<file path="config.mk">
export PLATFORM = ihp-sg13g2
export DESIGN_NAME = perf_counter_bank
export DESIGN_NICKNAME = d
export VERILOG_FILES = /design/src/rtl/perf_counter_bank.sv
export SDC_FILE = /design/constraint.sdc
export NUM_CORES = 1
export LEC_CHECK = 0
export ABC_AREA = 1
export BUFFER_PORTS_ARGS = -buffer_cell sg13g2_buf_4
export CAP_MARGIN = 10
export CORE_AREA = 24 24 285 288
export CTS_CLUSTER_SIZE = 8
export DETAILED_ROUTE_END_ITERATION = 8
export DIE_AREA = 0 0 309 312
export GPL_ROUTABILITY_DRIVEN = 0
export PLACE_DENSITY_LB_ADDON = 0.05
export SLEW_MARGIN = 25
export SYNTH_ARGS = -nofsm -noshare
export SYNTH_HDL_FRONTEND = slang
export SYNTH_SLANG_ARGS = --single-unit
</file>
<file path="constraint.sdc">
create_clock -name clk -period 1.9 [get_ports clk]
set_input_delay 0.095 -clock clk [delete_from_list [all_inputs] [get_ports clk]]
set_output_delay 0.095 -clock clk [all_outputs]
set_load 0.01 [all_outputs]
</file>
<file path="src/rtl/perf_counter_bank.sv">
// perf_counter_bank: NUM_CH event counters under IDLE/RUN/HALT control, wrap or saturate on overflow.
// Define PERFCNT_SNAPSHOT_EN to add per-channel shadow registers loaded by snap and read via rd_data.
module perf_counter_bank #(
  parameter int NUM_CH     = 6,
  parameter int WIDTH      = 32,
  parameter int SATURATE   = 0,
  parameter int CH0_CYCLES = 1,
  localparam int SEL_W     = (NUM_CH > 1) ? $clog2(NUM_CH) : 1
) (
  input  logic              clk,
  input  logic              reset,
  input  logic              start,
  input  logic              stop,
  input  logic              clear,
  input  logic              snap,
  input  logic [NUM_CH-1:0] inc_en,
  input  logic [SEL_W-1:0]  rd_sel,
  output logic [WIDTH-1:0]  rd_data,
  output logic [NUM_CH-1:0] ovf,
  output logic              running
);

  // state | meaning
  // IDLE  | after reset, counters hold
  // RUN   | counters advance on their strobes
  // HALT  | stopped by stop, counters hold until restarted
  typedef enum logic [1:0] {IDLE, RUN, HALT} state_t;

  state_t            state;
  logic [WIDTH-1:0]  cnt [NUM_CH];
  logic [NUM_CH-1:0] hit;
  logic [WIDTH-1:0]  rd_next;

  always_ff @(posedge clk) begin
    if (!reset) begin
      state <= IDLE;
    end else begin
      case (state)
        IDLE, HALT: if (start && !stop) state <= RUN;
        RUN:        if (stop && !start) state <= HALT;
        default:    state <= IDLE;
      endcase
    end
  end

  assign running = (state == RUN);

  always_comb begin
    hit = inc_en;
    if (CH0_CYCLES == 1) hit[0] = 1'b1;
  end

  always_ff @(posedge clk) begin
    if (!reset || clear) begin
      for (int i = 0; i < NUM_CH; i++) cnt[i] <= '0;
      ovf <= '0;
    end else if (state == RUN) begin
      for (int i = 0; i < NUM_CH; i++) begin
        if (hit[i]) begin
          if (cnt[i] == '1) begin
            ovf[i] <= 1'b1;
            if (SATURATE == 0) cnt[i] <= '0;
          end else begin
            cnt[i] <= cnt[i] + WIDTH'(1);
          end
        end
      end
    end
  end

`ifdef PERFCNT_SNAPSHOT_EN
  logic [WIDTH-1:0] shadow [NUM_CH];

  // Shadows load the pre-edge live value, so snap+clear keeps the old counts.
  always_ff @(posedge clk) begin
    if (!reset) begin
      for (int i = 0; i < NUM_CH; i++) shadow[i] <= '0;
    end else if (snap) begin
      for (int i = 0; i < NUM_CH; i++) shadow[i] <= cnt[i];
    end
  end

  always_comb begin
    rd_next = '0;
    for (int i = 0; i < NUM_CH; i++)
      if (rd_sel == SEL_W'(i)) rd_next = shadow[i];
  end
`else
  logic unused_snap;
  assign unused_snap = snap;

  always_comb begin
    rd_next = '0;
    for (int i = 0; i < NUM_CH; i++)
      if (rd_sel == SEL_W'(i)) rd_next = cnt[i];
  end
`endif

  always_ff @(posedge clk) begin
    if (!reset) rd_data <= '0;
    else        rd_data <= rd_next;
  end

endmodule

</file>
# Word level (Yosys, flattened, before mapping)
# Memories as Yosys holds them, arrays and structs flattened.
# Cells that the tools add are included.
[word_totals]
ramBits = 192
out_inout_bits = 39
in_bits = 15
latchBits = 0
memories = 1
mem_bits_ro = 0
elab_cells = 139
reg_bits = 40
[classes]
div_mod_pow = 0
reduce_logical = 16
n_addsub = 6
eq_ne = 15
mul = 0
order_cmp = 0
n_bitwise = 12
n_shift = 0
n_mux = 81
[mem_list]
columns = ["memory", "depth", "width", "rd", "rd_ports_with_merged_regs", "wr", "line_no", "text"]
rows = [
  ["cnt", 6, 32, 6, 0, 6, "30", "logic [WIDTH-1:0] cnt [NUM_CH];"],
]
[op_table]
columns = ["op", "count"]
rows = [
  ["32-bit two-way mux", 18],
  ["32-bit by 1-bit adder with 32-bit output, second input constant", 6],
  ["32-bit equality test, second input constant", 6],
  ["1-bit two-way mux", 60],
  ["3-bit AND reduction", 5],
  ["1-bit bitwise OR", 12],
  ["3-bit by 2-bit equality test with 1-bit output, second input constant", 2],
  ["3-bit equality test, second input constant", 2],
  ["2-bit two-way mux", 2],
  ["2-bit one-hot mux with 2 select lines", 1],
  ["2-bit AND reduction", 2],
  ["3-bit by 1-bit equality test with 1-bit output, second input constant", 1],
  ["1-bit zero test", 3],
  ["3-bit zero test", 1],
  ["2-bit by 1-bit equality test with 1-bit output, second input constant", 1],
  ["2-bit equality test, second input constant", 1],
  ["1-bit logical AND", 2],
  ["2-bit zero test", 1],
  ["2-bit by 1-bit != test with 1-bit output, second input constant", 1],
  ["2-bit != test, second input constant", 1],
  ["2-bit OR reduction", 1],
  ["1-bit logical OR", 1],
]

# Longest topological paths before layout
# Gate-level depths: netlist (run 1).
# An unclocked memory read counts as a cell.
[depth]
ltp_word = 9
depth_mapped = 24

# Worst setup path after synthesis (run 1)
# Ideal clock, no wire load.
[synth_path]
path_type = "register to register"
start = "memory cnt[2][1]"
end = "memory cnt[2][27]"
arrival_ns = 1.824
setup_slack_ns = -0.043
required_time_ns = 1.781
stages_incl_launch_ff = 22
path_cell_list = "dfrbpq_1 -> nand3_1 -> inv_2 -> nand4_1 -> nor2b_2 -> nand2_2 -> nor2b_2 -> nand2_2 -> nor2b_2 -> nand2b_2 -> nor3_2 -> nand2_2 -> nor2_2 -> inv_2 -> nor2_2 -> nand2_2 -> nor3_2 -> nand2_2 -> nor2_2 -> nand3_1 -> nand2_1 -> nor2_1"
[synth_lines]
columns = ["element", "line_no"]
rows = [
  ["start: declaration", "30"],
]

==> results of run 1 <==
critical path, stage by stage, from the launching register on:
cell and delay (ps):
dfrbpq_2 190, buf_1 70, buf_1 60, buf_1 60
buf_1 60, buf_1 70, buf_1 90, buf_1 70
buf_1 70, buf_1 70, buf_1 60, buf_1 60
buf_1 80, buf_1 90, buf_1 90, buf_1 80
buf_1 80, buf_1 70, buf_1 60, buf_1 70
buf_1 80, buf_1 70, buf_2 90, a22oi_1 90
and2_1 100, a21oi_2 70
flip-flops by register name, summed over array words and instances (netlist names):
name	cells
ovf	6
cnt	192
rd_data	32
state	2
cells in the mapped netlist, drive strengths merged:
master | number | area share (%)
a21oi | 69 | 3.0
xnor2 | 8 | 0.56
nor3 | 176 | 8.0
dfrbpq | 232 | 54
and2 | 47 | 2.0
a221oi | 3 | 0.21
nand4 | 33 | 1.7
and4 | 2 | 0.14
and3 | 12 | 0.73
nor2b | 33 | 1.6
nand2 | 123 | 4.6
o21ai | 16 | 0.70
xor2 | 1 | 0.070
buf | 45 | 1.6
nor2 | 243 | 8.7
nor4 | 11 | 0.63
or4 | 2 | 0.14
a22oi | 94 | 4.9
nand3 | 24 | 1.0
tiehi | 1 | 0.035
inv | 167 | 4.5
nand3b | 3 | 0.18
nand2b | 9 | 0.42
per-layer routing:
layer	wire length, µm	vias to the layer above
Metal5	24	-
Metal4	1990	6
Metal3	26800	254
Metal2	30500	5094
Metal1	-	6033
power by group through the flow:
stage / Sequential (mW) / Clock, mW / Combinational, mW
2_1_floorplan: 6.76 / 0 / 0.194
3_3_place_gp: 6.76 / 0 / 0.406
3_5_place_dp: 6.76 / 0 / 0.408
4_1_cts: 6.70 / 4.39 / 0.424
5_1_grt: 6.71 / 4.57 / 0.578
6_report: 6.71 / 4.32 / 0.524
area by class of cell:
| type | instances | area share (%) |
|---|---|---|
| flip-flops and latches | 232 | 39.2 |
| multi-input cells | 909 | 29.8 |
| repair buffers | 535 | 16.2 |
| tie cells | 232 | 5.80 |
| clock buffers | 41 | 5.73 |
| inverters | 167 | 3.33 |
final timing paths:
kind,endpoint,slack (ps),cells after the start
setup / recovery,rd_data[0],-270,25
hold / removal,state[0],50,3
setup reg to reg,rd_data[0],-270,25
hold reg to reg,ovf[0],290,2
cell families (layout without fill, tap and decap cells):
group / Yosys count / after routing / synth area share, %
other: 1 / 232 / 0.0348
buffers and inverters: 212 / 743 / 6.13
xor gates and xnor gates: 9 / 9 / 0.626
and+or+nand+nor: 718 / 718 / 30.0
AOI/OAI and AO/OA: 182 / 182 / 8.79
DFF: 232 / 232 / 54.4
per-stage QoR:
step                cell area [µm²]  std cells  setup TNS (ps)  utilization, %  power (mW)
floorplan                     22600       1585           -73.5               -        6.96
global placement              25500       1895           -2670            37.5        7.16
detailed placement            25500       1895           -3440            37.5        7.17
CTS                           28400       2090           -1160            41.8        11.5
global route                  29100       2116          -12100            42.7        11.9
finish                        29100       2116           -2620            42.7        11.6
timing repair:
action                                 CTS  global route
setup buffers                          156            74
endpoints found under the hold margin    0             0
setup endpoints to repair               47           106
gates cloned                             0             0
pin swaps                               23            42
gates resized for setup                 42           102
==> impl_metrics.ini, run 1 <==
[status]
outcome = complete, but fails checks
violations = negative setup slack

[clocking]
h-tree-depth = 3
clk_path_buf_depth = 3
root_buffer = buf_8
ctsHoldBuffers = 0
cts_tree = built
cts.clk_slew.worst_paths_ps = 30
cts_buffers = 38
clock-sinks = 232
clk_latency_ps = 310

[global_routing]
grt_start_max_net_pins = 9
grt.overflow.total = 0
antenna_found_initial = 2
gr-usage-metal3_pct = 13.3
grtUsagemetal2_pct = 19.2
grt_busiest_layer = Metal2
grt_pass1_wl_mm = 86.0
grtUsagemetal4_pct = 0.180
grt_usage_pct = 8.03
grt_pass1_vias = 11400

[placed_design]
pre_cts_ws_ps = -221
dp.final_hpwl_mm = 46.9
port_buffers = 51

[sta]
fmax_mhz = 462
slew_violations = 0
worstMarginPinSlew_ps = 391
finalSetupViolations = 39
skew_ps = 13.3
post-route-period-util_pct = 114
drv_fanout = 0
timing.final.crit_period_ps = 2170
whs_ps = 51.3
rsz0062_at_grt = true
hold_violations = 0
slew_headroom_pct = 84.4
worst_slack_ps = -266

[pwr]
p_leak_nw = 2550
power.share.combinational_pct = 4.5
p_per_area_mw_per_mm2 = 398
irDropWorstVdd_mv = 11.1
p_int_mw = 9.68
p_clk_share_pct = 37.4
pwr-share-seq_pct = 58.1
p_sw_share_pct = 16.2
switchingPower_mw = 1.87

[drt]
post_drt_via_cell_ratio = 5.38
post-route-drc-count = 0
dr.pass1.iters = 5
ant_nets = 0
vias = 11400
routedWlPerCell_um = 28.1
wl_mm = 59.4
drtIter0Drc = 573

[synth]
yosysSeqAreaShare_pct = 54.4
synth_cells = 1354
yosys_warnings = 1
syn_area_mm2 = 0.0209
syn_area_per_cell_um2 = 15.4
ys_types = 32
ys_ff_latch = 232

[setup_path]
start_kind = flop
crit_type = flop to flop
end_kind = flop
reg2reg_from = cnt[4][0]
cp_data_arrival_time_ps = 2340
worstPathRequired_ps = 2070
crit_fanout = 2
crit_start = cnt[4][0]

[cells_and_area]
layout_commonest_cell = buf_1
synthToLayoutAreaGrowth_pct = 39.1
drive_above_1_share_pct = 15.9
fill_cells = 4305
multi_input_area_mm2 = 0.00865
diodes = 0
nNetsFinal = 2130
regArea_mm2 = 0.0114
layout_common_cells = buf_1, tiehi, dfrbpq_1, nor2_1

[min_path]
hold_path_class = input port to flop
worstHoldStart = start

[floorplanning]
start_util_pct = 30.7
row_count = 69
core_area_mm2 = 0.0680
die_w_um = 309
dieArea_mm2 = 0.0964
die-height_um = 312
io_pins = 54
nWellTaps = 0

[flow_run]
cap_violations = 0
Power figures use the tool's default switching activity.
==> run 2: changes to the inputs <==
- ABC_AREA: 1 -> 0
- CORE_AREA: 24 24 285 288 -> 18 18 222 225
- DIE_AREA: 0 0 309 312 -> 0 0 240 243
==> impl_metrics.ini, run 2 <==
[drt]
drtIter0Drc = 717
post_drt_via_cell_ratio = 6.05
dr.pass1.iters = 5
post-route-drc-count = 0
wl_mm = 46.5
routedWlPerCell_um = 27.5
vias = 10200
ant_nets = 0

[clocking]
cts.clk_slew.worst_paths_ps = 20
clock-sinks = 232
cts_setup_buffers = 0
h-tree-depth = 3
ctsHoldBuffers = 0
root_buffer = buf_8
cts_tree = built
cts_resized = 0
clk_path_buf_depth = 3
cts_buffers = 38
clk_latency_ps = 290

[pwr]
irDropWorstVdd_mv = 19.4
p_per_area_mw_per_mm2 = 418
pwr-share-seq_pct = 59.7
p_leak_nw = 1060
switchingPower_mw = 1.63
power.share.combinational_pct = 2.2
p_sw_share_pct = 14.7
p_clk_share_pct = 38.1
p_int_mw = 9.48

[cells_and_area]
final_core_util_pct = 64.1
nNetsFinal = 1706
largestRegisters = cnt (192), rd_data (32), ovf (6)
layout_common_cells = dfrbpq_1, tiehi, nor2_1, buf_1, xor2_1
drive_above_1_share_pct = 7.33
diodes = 0
regMostFlops = cnt
largest_reg_flops = 192
synthToLayoutAreaGrowth_pct = 17.6

[floorplanning]
die-height_um = 243
start_util_pct = 54.5
io_pins = 54
nWellTaps = 0
core_area_mm2 = 0.0415
die_w_um = 240
dieArea_mm2 = 0.0583
row_count = 54

[synth]
yosys.area.top_type = dfrbpq_1
synth_area_leaders = dfrbpq_1, xor2_1, nor2_1
yosysSeqAreaShare_pct = 50.2
synth_top_area_share_pct = 50.2
syn_area_mm2 = 0.0226
ys_ff_latch = 232
synth_common_cells = dfrbpq_1, nor2_1, xor2_1
yosys_warnings = 1
syn_area_per_cell_um2 = 16.8
synth_cells = 1349
ys_types = 33
synth_ff_type = dfrbpq_1
synth.most_common_cell = dfrbpq_1

[status]
outcome = completed

[global_routing]
grt.overflow.total = 0
grt_usage_pct = 10.6
grt_pass1_wl_mm = 70.8
grt_pass1_vias = 9990
antenna_found_initial = 0
grt_start_max_net_pins = 9

[setup_path]
worstPathRequired_ps = 2070
end_kind = flop
cp_data_arrival_time_ps = 1830
crit_type = flop to flop
start_kind = flop
crit_fanout = 8

[placed_design]
port_buffers = 51
dp.final_hpwl_mm = 37.2

[sta]
worstMarginPinSlew_ps = 433
finalSetupViolations = 0
post-route-period-util_pct = 87.3
skew_ps = 7.61
timing.final.crit_period_ps = 1660
drv_fanout = 0
rsz0062_at_grt = false
slew_violations = 0
fmax_mhz = 603
slew_headroom_pct = 82.7
tns_ps = 0
hold_violations = 0

[min_path]
hold_path_class = input port to flop

[flow_run]
cap_violations = 0
==> run 2: power groups by stage <==
| stage | sequential (mW) | clock [mW] | combinational [mW] |
|---|---|---|---|
| floorplan | 6.68 | 0 | 0.172 |
| global placement | 6.68 | 0 | 0.239 |
| detailed placement | 6.68 | 0 | 0.239 |
| CTS | 6.63 | 4.27 | 0.240 |
| global route | 6.63 | 4.44 | 0.279 |
| finish | 6.63 | 4.23 | 0.250 |
==> run 2: area by class of cell <==
| cell class | instances | area [µm²] |
|---|---|---|
| clock buffers | 41 | 1660 |
| fillers | 2130 | 14900 |
| inverters | 40 | 218 |
| multi-input cells | 955 | 9780 |
| flip-flops and latches | 232 | 11400 |
| tie cells | 232 | 1680 |
| repair buffers | 192 | 1900 |
==> run 2: worst paths after layout <==
check	start	endpoint	slack [ps]	cells after the start
worst max-delay path	cnt[2][6]	cnt[2][5]	240	8
worst min-delay path	reset	rd_data[16]	40	2
worst max register to register	cnt[2][6]	cnt[2][5]	240	8
worst min register to register	ovf[1]	ovf[1]	290	2
==> run 2: per-stage QoR <==
| step | instance area (µm²) | hold slack (ps) | cells | worst slack (ps) | power (mW) |
|---|---|---|---|---|---|
| global route | 26600 | 28.2 | 1692 | 86.6 | 11.3 |
| CTS | 26600 | 31.0 | 1692 | 243 | 11.1 |
| finish | 26600 | 38.3 | 1692 | 241 | 11.1 |
| global placement | 24900 | 289 | 1651 | 255 | 6.92 |
| detailed placement | 24900 | 295 | 1651 | 254 | 6.92 |
| floorplan | 24300 | 253 | 1580 | 529 | 6.85 |
==> run 2: critical path, cell delays in order (launching register included) <==
cell and delay, ps:
dfrbpq_1 260, nand4_1 260, nor3_1 230, nand3_1 120, buf_2 160, o21ai_1 160, buf_8 130, buf_1 140
nor2_1 60
==> run 2: layer usage <==
metal | wire length (µm) | up-vias | GRT usage (%)
Metal5 | 23 | - | 0
Metal4 | 1900 | 4 | 0.236
Metal3 | 21100 | 274 | 17.0
Metal2 | 23400 | 4619 | 26.3
Metal1 | - | 5337 | -
==> run 2: logic make-up (layout without fill, tap and decap cells) <==
group                  Yosys count  after routing  share of synthesized area, %
AND/OR/NAND/NOR                611            611                          24.9
flip-flops                     232            232                          50.2
AO/OA/AOI/OAI                  190            190                          8.45
buffers and inverters          161            273                          6.49
XOR/XNOR                       153            153                          9.82
other                            1            232                        0.0321
multiplexers                     1              1                        0.0802
==> run 3: changes to the inputs <==
- ABC_CLOCK_PERIOD_IN_PS: unset -> 1900
- CELL_PAD_IN_SITES_DETAIL_PLACEMENT: unset -> 1
- CELL_PAD_IN_SITES_GLOBAL_PLACEMENT: unset -> 1
- CORE_AREA: 18 18 222 225 -> 18 18 244 247
- DIE_AREA: 0 0 240 243 -> 0 0 262 265
==> impl_metrics.ini, run 3 (synthesized netlist as in run 2, its figures left out) <==
[clocking]
cts_tree = built
cts_setup_buffers = 0
cts.clk_slew.worst_paths_ps = 30
cts_buffers = 38
h-tree-depth = 3
ctsHoldBuffers = 1
clk_path_buf_depth = 3
clock-sinks = 232
root_buffer = buf_8
clk_latency_ps = 300
cts_resized = 0

[floorplanning]
die_w_um = 262
dieArea_mm2 = 0.0694
core_area_mm2 = 0.0512
nWellTaps = 0
io_pins = 54
die-height_um = 265
row_count = 60
start_util_pct = 44.2

[setup_path]
cp_data_arrival_time_ps = 1900
r2r_end = cnt[5][15]
crit_start = reset
worstPathRequired_ps = 2060
crit_end = cnt[4][5]
end_kind = flop
crit_fanout = 8
r2r_cells = 7
rrSetupSlack_ps = 220
start_kind = input port
crit_type = input port to flop
reg2reg_from = state[0]

[sta]
fmax_mhz = 575
slew_violations = 0
tns_ps = 0
rsz0062_at_grt = false
finalSetupViolations = 0
drv_fanout = 0
post-route-period-util_pct = 91.5
slew_headroom_pct = 81.5
hold_violations = 0
worstMarginPinSlew_ps = 465
timing.final.crit_period_ps = 1740
skew_ps = 6.72

[pwr]
irDropWorstVdd_mv = 8.84
p_leak_nw = 1510
p_per_area_mw_per_mm2 = 419

[drt]
highest_layer = Metal4
dr.pass1.iters = 4
ant_nets = 0
wl_mm = 51.9
wl_metal4_um = 831
vias = 10100
wl_metal3_mm = 23.6
routedWlPerCell_um = 30.7
post-route-drc-count = 0
post_drt_via_cell_ratio = 5.95
wl_metal2_mm = 27.5
drtIter0Drc = 529

[min_path]
hold_path_class = input port to flop

[global_routing]
grt_usage_pct = 9.94
grt_pass1_vias = 10600
grt.overflow.total = 0
grt_pass1_wl_mm = 78.5
grt_start_max_net_pins = 9
antenna_found_initial = 0

[placed_design]
port_buffers = 51
placed_cell_area_mm2 = 0.0250
dp.final_hpwl_mm = 41.6

[cells_and_area]
diodes = 0
nNetsFinal = 1706
final_cell_area_mm2 = 0.0267
largestRegisters = cnt (192), rd_data (32), ovf (6)
fill_cells = 3428
largest_reg_flops = 192
regMostFlops = cnt
final_core_util_pct = 52.1
drive_above_1_share_pct = 7.74
synthToLayoutAreaGrowth_pct = 17.9
layout_common_cells = dfrbpq_1, tiehi, nor2_1, xor2_1, buf_1

[flow_run]
cap_violations = 0

[status]
outcome = completed
-- run 3: changes by cell type in the layout (fill, tap and decap cells not counted) --
cell / before / now
buf_4: 55 / 53
buf_2: 13 / 18
buf_8: 14 / 18
dlygate4sd3_1: 0 / 1
buf_1: 119 / 111
-- run 3: worst min path at each step --
stage,startpoint,endpoint,slack (ps),cells past startpoint
floorplan,start,state[1],250,3
global placement,ovf[1],ovf[1],290,2
detailed placement,ovf[0],ovf[0],300,2
CTS,start,state[1],20,4
global route,inc_en[4],cnt[4][1],40,4
finish,start,state[1],50,4
-- run 3: layer usage --
layer	vias to the layer above	global-route usage [%]
Metal4	0	0.0757
Metal5	-	0
Metal2	4592	24.5
Metal1	5349	-
Metal3	133	16.1
-- run 3: through the flow --
stage	power, mW	hold WS [ps]	setup slack [ps]	std cells
4_1_cts	11.2	21.2	151	1692
6_report	11.2	50.9	162	1692
2_1_floorplan	6.85	253	529	1580
3_3_place_gp	6.94	290	226	1650
3_5_place_dp	6.94	295	199	1650
5_1_grt	11.5	38.0	6.06	1692
-- run 3: final cells by class --
type | instances | area, µm² | share of cell area, %
multi-input cells | 955 | 9780 | 36.7
repair buffers | 192 | 1970 | 7.37
clock buffers | 41 | 1660 | 6.24
inverters | 40 | 218 | 0.816
flip-flops and latches | 232 | 11400 | 42.6
tie cells | 232 | 1680 | 6.31
-- run 3: power breakdown --
part | switching (mW) | total, mW | internal [mW]
Clock | 1.50 | 4.29 | 2.79
Sequential | 0.00741 | 6.63 | 6.62
Combinational | 0.192 | 0.264 | 0.0726
Total | 1.70 | 11.2 | 9.49
-- run 3: worst max-delay path: stages --
cell and delay (ps):
dlygate4sd3_1 350, buf_4 130, nor2b_1 340, buf_1 160, buf_1 300, nand2_1 150
buf_4 140, buf_2 140, nor2_1 90
